[src/rtl/conv_study_pkg.sv]
// Shared types and sizes for the conv / max_pool / feature SPI chain.
// A feature vector packs element 0 at the most-significant byte.
package conv_study_pkg;

   localparam int NUM_FEATURES = 6;
   localparam int FEATURE_W    = 8;
   localparam int FRAME_BITS   = NUM_FEATURES * FEATURE_W;

   typedef logic signed [0:NUM_FEATURES-1][FEATURE_W-1:0] feature_vec_t;

   typedef enum logic [1:0] {
      IDLE,
      SHIFT,
      HOLD,
      GAP
   } spi_state_t;

   // Serial order on the wire is f0[7] first through f5[0] last.
   function automatic logic [FRAME_BITS-1:0] pack_frame(input feature_vec_t v);
      logic [FRAME_BITS-1:0] r_res;
      r_res = '0;
      for (int i = 0; i < NUM_FEATURES; i++) begin
         r_res[FRAME_BITS-1-i*FEATURE_W -: FEATURE_W] = v[i];
      end
      return r_res;
   endfunction

endpackage

[src/rtl/feature_vec_fifo.sv]
// Single-clock FIFO of packed feature frames with full/empty flags.
// No bypass: data pushed in one cycle is visible at the read port the next.
module feature_vec_fifo
   import conv_study_pkg::*;
#(
   parameter int DEPTH = 4,
   parameter int W     = FRAME_BITS
) (
   input  logic         i_clk,
   input  logic         i_rst,
   input  logic         i_push,
   input  logic [W-1:0] i_data,
   input  logic         i_pop,
   output logic [W-1:0] o_data,
   output logic         o_full,
   output logic         o_empty
);

   localparam int AW = (DEPTH > 1) ? $clog2(DEPTH) : 1;
   localparam logic [AW:0]   CNT_ONE = (AW+1)'(1);
   localparam logic [AW:0]   CNT_MAX = (AW+1)'(DEPTH);
   localparam logic [AW-1:0] PTR_ONE = AW'(1);

   logic [W-1:0]  r_mem [DEPTH];
   logic [AW-1:0] r_wr_ptr;
   logic [AW-1:0] r_rd_ptr;
   logic [AW:0]   r_count;
   logic          w_push;
   logic          w_pop;

   assign o_full  = (r_count == CNT_MAX);
   assign o_empty = (r_count == '0);
   assign w_push  = i_push && !o_full;
   assign w_pop   = i_pop && !o_empty;
   assign o_data  = r_mem[r_rd_ptr];

   // Power-of-two depth lets the pointers wrap by natural overflow.
   always_ff @(posedge i_clk or posedge i_rst) begin
      if (i_rst) begin
         r_wr_ptr <= '0;
         r_rd_ptr <= '0;
         r_count  <= '0;
      end else begin
         if (w_push) r_wr_ptr <= r_wr_ptr + PTR_ONE;
         if (w_pop)  r_rd_ptr <= r_rd_ptr + PTR_ONE;
         case ({w_push, w_pop})
            2'b10:   r_count <= r_count + CNT_ONE;
            2'b01:   r_count <= r_count - CNT_ONE;
            default: r_count <= r_count;
         endcase
      end
   end

   always_ff @(posedge i_clk) begin
      if (w_push) r_mem[r_wr_ptr] <= i_data;
   end

endmodule

[src/rtl/feature_spi_tx.sv]
// Buffers feature vectors and sends each as one 48-bit SPI mode-0 frame,
// followed by a hold period and an inter-frame gap with chip select high.
module feature_spi_tx
   import conv_study_pkg::*;
#(
   parameter int CLK_DIV    = 4,
   parameter int FIFO_DEPTH = 4
) (
   input  logic         i_clk,
   input  logic         i_rst,
   input  logic         i_feature_valid,
   input  feature_vec_t i_features,
   output logic         o_ready,
   output logic         o_sclk,
   output logic         o_cs_n,
   output logic         o_mosi,
   output logic         o_busy,
   output logic         o_frame_done
);

   localparam logic [7:0] DIV_LAST = 8'(CLK_DIV - 1);
   localparam logic [5:0] LAST_BIT = 6'(FRAME_BITS - 1);

   logic                  w_full;
   logic                  w_empty;
   logic                  w_push;
   logic                  w_pop;
   logic [FRAME_BITS-1:0] w_frame_in;
   logic [FRAME_BITS-1:0] w_fifo_data;

   spi_state_t            r_state;
   logic [FRAME_BITS-1:0] r_shift;
   logic [7:0]            r_div;
   logic [5:0]            r_bit;
   logic                  r_sclk;
   logic                  r_cs_n;
   logic                  r_busy;
   logic                  r_frame_done;

   assign o_ready    = !w_full;
   assign w_push     = i_feature_valid && o_ready;
   assign w_pop      = (r_state == IDLE) && !w_empty;
   assign w_frame_in = pack_frame(i_features);

   feature_vec_fifo #(
      .DEPTH (FIFO_DEPTH),
      .W     (FRAME_BITS)
   ) u_fifo (
      .i_clk   (i_clk),
      .i_rst   (i_rst),
      .i_push  (w_push),
      .i_data  (w_frame_in),
      .i_pop   (w_pop),
      .o_data  (w_fifo_data),
      .o_full  (w_full),
      .o_empty (w_empty)
   );

   // MOSI is the shifter MSB; clearing the shifter keeps MOSI low outside frames.
   assign o_mosi       = r_shift[FRAME_BITS-1];
   assign o_sclk       = r_sclk;
   assign o_cs_n       = r_cs_n;
   assign o_busy       = r_busy;
   assign o_frame_done = r_frame_done;

   always_ff @(posedge i_clk or posedge i_rst) begin
      if (i_rst) begin
         r_state      <= IDLE;
         r_shift      <= '0;
         r_div        <= '0;
         r_bit        <= '0;
         r_sclk       <= 1'b0;
         r_cs_n       <= 1'b1;
         r_busy       <= 1'b0;
         r_frame_done <= 1'b0;
      end else begin
         r_frame_done <= 1'b0;
         case (r_state)
            IDLE: begin
               r_div  <= '0;
               r_bit  <= '0;
               r_sclk <= 1'b0;
               if (!w_empty) begin
                  r_shift <= w_fifo_data;
                  r_cs_n  <= 1'b0;
                  r_busy  <= 1'b1;
                  r_state <= SHIFT;
               end
            end
            SHIFT: begin
               if (r_div == DIV_LAST) begin
                  r_div <= '0;
                  if (!r_sclk) begin
                     r_sclk <= 1'b1;
                  end else begin
                     r_sclk <= 1'b0;
                     if (r_bit == LAST_BIT) begin
                        r_shift <= '0;
                        r_bit   <= '0;
                        r_state <= HOLD;
                     end else begin
                        r_shift <= {r_shift[FRAME_BITS-2:0], 1'b0};
                        r_bit   <= r_bit + 6'd1;
                     end
                  end
               end else begin
                  r_div <= r_div + 8'd1;
               end
            end
            HOLD: begin
               if (r_div == DIV_LAST) begin
                  r_div        <= '0;
                  r_cs_n       <= 1'b1;
                  r_frame_done <= 1'b1;
                  r_state      <= GAP;
               end else begin
                  r_div <= r_div + 8'd1;
               end
            end
            GAP: begin
               // Two divider periods, tracked in r_bit[0] so the 8-bit divider never overflows.
               if (r_div == DIV_LAST) begin
                  r_div <= '0;
                  if (r_bit[0]) begin
                     r_bit   <= '0;
                     r_busy  <= 1'b0;
                     r_state <= IDLE;
                  end else begin
                     r_bit <= 6'd1;
                  end
               end else begin
                  r_div <= r_div + 8'd1;
               end
            end
            default: r_state <= IDLE;
         endcase
      end
   end

endmodule

[config.mk]
export PLATFORM = asap7
export DESIGN_NAME = feature_spi_tx
export DESIGN_NICKNAME = d
export VERILOG_FILES = /design/src/rtl/conv_study_pkg.sv /design/src/rtl/feature_vec_fifo.sv /design/src/rtl/feature_spi_tx.sv
export SDC_FILE = /design/constraint.sdc
export NUM_CORES = 1
export LEC_CHECK = 0
export BUFFER_PORTS_ARGS = -buffer_cell BUFx2_ASAP7_75t_R
export CAP_MARGIN = 15
export CORE_MARGIN = 3
export CORE_UTILIZATION = 50
export CORNER = TC
export CTS_CLUSTER_DIAMETER = 40
export DETAILED_ROUTE_END_ITERATION = 8
export GPL_TIMING_DRIVEN = 0
export PLACE_DENSITY = 0.71
export SYNTH_ARGS = -nofsm -noshare
export SYNTH_HDL_FRONTEND = slang
export SYNTH_HIERARCHICAL = 1
export SYNTH_MINIMUM_KEEP_SIZE = 0
export SYNTH_SLANG_ARGS = --single-unit
[constraint.sdc]
# times in ps, capacitances in fF
create_clock -name i_clk -period 310 [get_ports i_clk]
set_input_delay 46.5 -clock i_clk [delete_from_list [all_inputs] [get_ports i_clk]]
set_output_delay 46.5 -clock i_clk [all_outputs]
set_load 3 [all_outputs]
==> results.yml, run 1 <==
status:
  status: "completed"
floorplanning:
  die_area_um2: 645
  core_area_um2: 365
  rows: 70
  start_util_pct: 51.5
  die_y_um: 25.4
  pin_count: 57
  die_width_um: 25.4
setup_path:
  cp.depth: 11
  reg2reg_depth: 11
  cpPeakStageDelay_ps: 59
  worst-path-buf-inv: 4
  worstSetupStartpointType: "register"
  slowest_stage: "DFFASRHQNx1"
  cp_max_fo: 9
  path_class: "reg -> reg"
  path_delay_family: "buffers and inverters"
  required_ps: 391
  r2r_slack_ps: 4
  path_cells: "BUFx6f -> NAND2x2 -> NOR2x1 -> INVx2 -> AND2x4 -> AND2x4 -> OA211x2 -> BUFx12f -> BUFx3 -> NOR2x1 -> AO21x1"
  cp-end-kind: "register"
  cp.arrival_ps: 387
synth:
  ys_warn_count: 33
  synth-xor-area-share_pct: 0.776
  yosysMostFrequentCell: "AO21x1"
  synth_comb_area_leader: "compound AO/OA/AOI/OAI gates"
  synth-seq-area-share_pct: 44.9
  syn_area_um2: 188
  ys_top_cells_by_count: "323 x AO21x1, 201 x NOR2x1, 192 x DFFHQNx1, 163 x INVx1, 76 x BUFx2"
  yosys.area_share.simple_pct: 14.7
  yosysTopAreaCell: "DFFHQNx1"
  synth_top_area_share_pct: 29.8
  synth_compound_area_share_pct: 30.0
  ys.flop_type: "DFFHQNx1"
  netlist_instances: 1444
  ys_seq_elements: 267
  synth_top_cells_by_area: "DFFHQNx1 30%, DFFASRHQNx1 15%, AO21x1 15%"
  async_flop_share_pct: 28.1
  syn_avg_cell_area_um2: 0.130
  synthAdderAreaFrac_pct: 0
  ys_types: 38
drt:
  ant_nets: 0
  vias_per_cell: 7.34
  wirelength_um: 4340
  drtIter0Drc: 376
  dr.pass1.iters: 4
  vias: 14000
  remaining_drc_errors: 0
  routedWlPerCell_um: 2.28
grt:
  first_global_vias: 12700
  overflow: 0
  top_usage_layer: "M2"
  grt_util_m4_pct: 2.28
  grt_max_degree: 31
  grtUsagem2_pct: 18.3
  grtUsageTotal_pct: 7.88
  grt_use_m3_pct: 15.8
  grt_pass1_wl_um: 6670
cells_and_area:
  antenna_cells: 0
  fin_nets: 1791
  drive_above_1_share_pct: 30.3
  syn_to_final_growth_pct: 17.9
clock_network:
  cts.sinks: 267
  cts_tree: "built"
  cts.htree.levels: 2
  numCtsBuffers: 34
  cts.clk_slew.worst_paths_ps: 15
  root_buffer: "BUFx4"
  clk_latency_ps: 97
  clk_path_buf_depth: 3
timing:
  final.min_clock_period_ps: 306
  finalCritPeriodShare_pct: 98.7
  tightest_slew_ps: 101
  setup_viol: 0
  finalMaxSlewViolations: 0
  fin_skew_ps: 8.69
  setup_tns_ps: 0
  whs_ps: 10.0
  hold_violations: 0
  fmax_ghz: 3.27
  maxSlewHeadroom_pct: 68.4
  rsz0062_at_grt: "yes"
job:
  cap_violations: 0
worst_hold_path:
  min_path_type: "in -> reg"
  min_path_cells: 4
placed_design:
  dp_hpwl_um: 2960
  place_congestion: 0.581
  io_buffers: 56
power:
  powerDensity_mw_per_mm2: 20000
  p_leak_nw: 201
  vdd_drop_max_uv: 4950
## cell usage in the layout (no fill, tap or decap), types with 19 or more instances in the layout
master	count
AO21x2	20
INVx1	160
TIEHIx1	75
BUFx2	223
AO21x1	323
AOI21x1	51
BUFx6f	28
BUFx4f	19
DFFHQNx1	192
AO32x1	50
BUFx8	30
NOR2x1	200
OA211x2	57
NAND2x1	61
OA21x2	51
BUFx3	42
DFFASRHQNx1	75
## final timing paths
path | start | to
max | u_fifo/r_count[1]$_DFFE_PP0P_ | u_fifo/r_mem[2][0]$_DFFE_PP_
min | i_features[20] | u_fifo/r_mem[0][20]$_DFFE_PP_
max reg2reg | u_fifo/r_count[1]$_DFFE_PP0P_ | u_fifo/r_mem[2][0]$_DFFE_PP_
min reg2reg | u_fifo/r_mem[1][1]$_DFFE_PP_ | u_fifo/r_mem[1][1]$_DFFE_PP_
max in group asynchronous | i_rst | r_shift[29]$_DFFE_PP0P_
min in group asynchronous | i_rst | u_fifo/r_count[0]$_DFFE_PP0P_
## layer usage
layer	wire length, µm	share of wire, %
M4	494	11
M2	1640	38
M3	2080	48
M7	0	0
M5	125	2.9
M6	0	0
## state kept, by name, indices dropped and copies added (netlist names)
signal,cells
r_div,8
o_cs_n,1
r_shift,48
r_bit,6
u_fifo/r_rd_ptr,2
u_fifo/r_count,3
u_fifo/r_wr_ptr,2
o_sclk,1
o_frame_done,1
u_fifo/r_mem,192
r_state,2
o_busy,1
## logic make-up (layout without fill, tap and decap cells)
logic type	count (synthesis)	count (layout)
XOR/XNOR	9	9
buffers and inverters	287	534
other	2	75
AND/OR/NAND/NOR	312	312
flip-flops	267	267
AO/OA/AOI/OAI	567	567
## worst min-delay path, delay by kind of cell
kind            cells  cell delay [ps]
compound gates      1               21
buf+inv             3               52
## final cells by class
| cell class | count | area [µm²] |
|---|---|---|
| repair buffers | 190 | 15.3 |
| clock inverters | 2 | 0.190 |
| clock buffers | 58 | 8.37 |
| tie cells | 75 | 3.28 |
| fillers | 2046 | 144 |
| inverters | 165 | 7.29 |
| multi-input cells | 888 | 85.7 |
| flip-flops and latches | 267 | 84.4 |
| well taps | 140 | 4.08 |
| plain buffers | 119 | 12.9 |
## timing repair
item,4_1_cts,5_1_grt
cloned,2,2
pin swaps,4,17
gates resized for setup,35,41
setup buffers,13,15
endpoints found under the hold margin,217,0
setup endpoints to repair,170,127
hold buffers,100,0
## through the flow
stage | setup WS, ps | utilization [%] | power [mW] | std cells | area [µm²]
after floorplan | 1.17 | - | 3.28 | 1517 | 191
after global placement | -91.5 | 54.6 | 3.45 | 1713 | 200
after detailed placement | -41.5 | 54.8 | 3.47 | 1715 | 200
after CTS | 0.746 | 59.8 | 4.38 | 1888 | 218
after global routing | -2.00 | 60.7 | 4.57 | 1904 | 222
final | 4.11 | 60.7 | 4.43 | 1904 | 222
## power by group
group          internal, mW  switching, mW
sequential             1.68          0.298
clock                 0.496          0.373
combinational         0.854          0.726
Power figures use the tool's default switching activity.
==> inputs of run 2 (changes only) <==
- CORE_ASPECT_RATIO: not set -> 0.75
- SYNTH_HIERARCHICAL: 1 -> not set
- SYNTH_MINIMUM_KEEP_SIZE: 0 -> not set
==> run 2 against run 1 <==
Compared with the run above: sequential power up 8%; synthesized cell count up 3.0%; clock power down 7.8%; largest cell class unchanged.
==> results.yml, run 2 <==
status:
  status: "completed"
power:
  switching_share_pct: 35.9
  share_comb_of_total_power_pct: 44.6
  internal-power_mw: 3.41
  power_mw: 5.32
  p_leak_nw: 174
  vdd_drop_max_uv: 7720
  seq_power_share_pct: 40.3
  powerDensity_mw_per_mm2: 23800
  p_switching_mw: 1.91
  pwr-share-clk_pct: 15.1
clock_network:
  cts.clk_slew.worst_paths_ps: 20
  clk_latency_ps: 88
  root_buffer: "BUFx8"
  clk_path_buf_depth: 3
  cts_tree: "built"
  cts.sinks: 267
  numCtsBuffers: 16
  cts.htree.levels: 1
setup_path:
  reg2reg_depth: 6
  required_ps: 374
  rr_startpoint: "r_state[1]$_DFFE_PP0P_"
  cp-end-kind: "register"
  reg2reg_to: "r_shift[20]$_DFFE_PP0P_"
  path_class: "reg -> reg"
  cp_max_fo: 10
  cp.arrival_ps: 371
  worstSetupStartpointType: "register"
  r2r_slack_ps: 2
placed_design:
  dp_hpwl_um: 3220
  io_buffers: 56
  pre_cts_ws_ps: -21.1
  place_congestion: 0.568
grt:
  overflow: 0
  grtUsageTotal_pct: 7.88
  grt_pass1_wl_um: 6930
  first_global_vias: 12700
  grt_max_degree: 39
timing:
  setup_viol: 0
  fin_skew_ps: 9.40
  final.min_clock_period_ps: 308
  finalCritPeriodShare_pct: 99.2
  finalWorstSetupSlack_ps: 2.49
  hold_violations: 0
  tightest_slew_ps: 149
  fmax_ghz: 3.25
  whs_ps: 1.02
  setup_tns_ps: 0
  finalMaxSlewViolations: 0
  maxSlewHeadroom_pct: 53.4
synth:
  ys.flop_type: "DFFHQNx1"
  yosysMostFrequentCell: "AO21x1"
  ys_top_cells_by_count: "247 x AO21x1, 209 x INVx1, 198 x AND3x1, 192 x DFFHQNx1, 108 x NAND2x1"
  synth_compound_area_share_pct: 28.9
  netlist_instances: 1488
  syn_area_um2: 199
  synth_top_cells_by_area: "DFFHQNx1 28%, DFFASRHQNx1 14%, AO21x1 11%"
  ys_seq_elements: 267
  synth_top_area_share_pct: 28.1
  synth-xor-area-share_pct: 0.724
  synth-seq-area-share_pct: 42.3
  yosysTopAreaCell: "DFFHQNx1"
  yosys.area_share.simple_pct: 17.9
  ys_types: 41
  ys_warn_count: 1
  synthAdderAreaFrac_pct: 0
  synth_comb_area_leader: "compound AO/OA/AOI/OAI gates"
  syn_avg_cell_area_um2: 0.134
  async_flop_share_pct: 28.1
cells_and_area:
  layout_common_cells: "247 x AO21x1, 206 x INVx1, 200 x BUFx2"
  final_util_pct: 57.1
  syn_to_final_growth_pct: 12.1
  drive_above_1_share_pct: 25.1
  fin_nets: 1759
  largest_reg_flops: 192
  regMostFlops: "u_fifo.r_mem"
  reg_top3: "u_fifo.r_mem: 192 flops, r_shift: 48 flops, r_div: 8 flops"
  layout.cells.most_common: "AO21x1"
  fillers: 2039
  antenna_cells: 0
floorplanning:
  core_area_um2: 391
  pin_count: 57
  die_y_um: 23.3
  die_area_um2: 677
  rows: 63
  start_util_pct: 50.9
  die_width_um: 29.1
job:
  cap_violations: 0
worst_hold_path:
  min_path_cells: 3
  min_path_type: "in -> reg"
  hold_path.startpoint: "i_features[38]"
  holdPathEnd: "u_fifo.r_mem[0][38]$_DFFE_PP_"
drt:
  drtIter0Drc: 365
  remaining_drc_errors: 0
  vias: 14500
  wirelength_um: 4600
  vias_per_cell: 7.86
  routedWlPerCell_um: 2.49
  dr.pass1.iters: 4
  ant_nets: 0
-- run 2: area by class of cell --
type | count | area (µm²) | area share [%]
multi-input cells | 876 | 94.9 | 42.5
well taps | 126 | 3.67 | 1.64
inverters | 210 | 9.27 | 4.15
flip-flops and latches | 267 | 84.4 | 37.8
clock inverters | 5 | 0.700 | 0.313
repair buffers | 128 | 9.91 | 4.44
clock buffers | 23 | 6.15 | 2.75
tie cells | 75 | 3.28 | 1.47
plain buffers | 134 | 11.2 | 5.02
-- run 2: timing repair --
item                                    CTS  global route
gates resized for setup                   4            18
endpoints found under the setup margin  105           126
hold buffers                             50             6
hold endpoints to repair                218            10
pin swaps                                 1             3
setup buffers                             8             7
-- run 2: worst max-delay path by stage --
stage / start / end / slack (ps)
global route: r_div[2]$_DFF_PP0_ / r_shift[23]$_DFFE_PP0P_ / -0.008
floorplan: r_state[0]$_DFFE_PP0P_ / r_shift[14]$_DFFE_PP0P_ / 32
global placement: r_state[0]$_DFFE_PP0P_ / r_shift[23]$_DFFE_PP0P_ / -19
CTS: u_fifo.r_count[1]$_DFFE_PP0P_ / u_fifo.r_mem[0][40]$_DFFE_PP_ / 2
detailed placement: r_state[0]$_DFFE_PP0P_ / r_shift[18]$_DFFE_PP0P_ / -21
finish: r_state[1]$_DFFE_PP0P_ / r_shift[20]$_DFFE_PP0P_ / 2
-- run 2: layer usage --
| layer | wire, µm | GRT usage, % |
|---|---|---|
| M3 | 2080 | 15.0 |
| M6 | 0 | 0 |
| M2 | 1880 | 20.1 |
| M5 | 97 | 1.08 |
| M4 | 540 | 1.94 |
| M7 | 0 | 0 |
-- run 2: critical path: stages (launching register included) --
cell and delay, ps:
DFFASRHQNx1 80, BUFx3 30, AND3x1 38, BUFx4f 34, BUFx3 36, AO211x2 33, OA31x2 28
-- run 2: logic make-up (layout without fill, tap and decap cells) --
logic type      after synthesis  after routing
buf+inv                     344            500
simple gates                401            401
other cells                   1             75
xor+xnor                      9              9
flops                       267            267
compound gates              466            466
-- run 2: power by group through the flow --
stage | sequential, mW | combinational, mW | clock, mW
floorplan | 2.16 | 1.98 | 0
global placement | 2.18 | 2.26 | 0
detailed placement | 2.19 | 2.28 | 0
CTS | 2.15 | 2.33 | 0.807
global route | 2.17 | 2.47 | 0.837
finish | 2.14 | 2.37 | 0.801
-- run 2: through the flow --
step / std cells / area [µm²]
6_report: 1844 / 224
5_1_grt: 1844 / 224
4_1_cts: 1831 / 222
3_5_place_dp: 1745 / 211
3_3_place_gp: 1744 / 210
2_1_floorplan: 1562 / 203
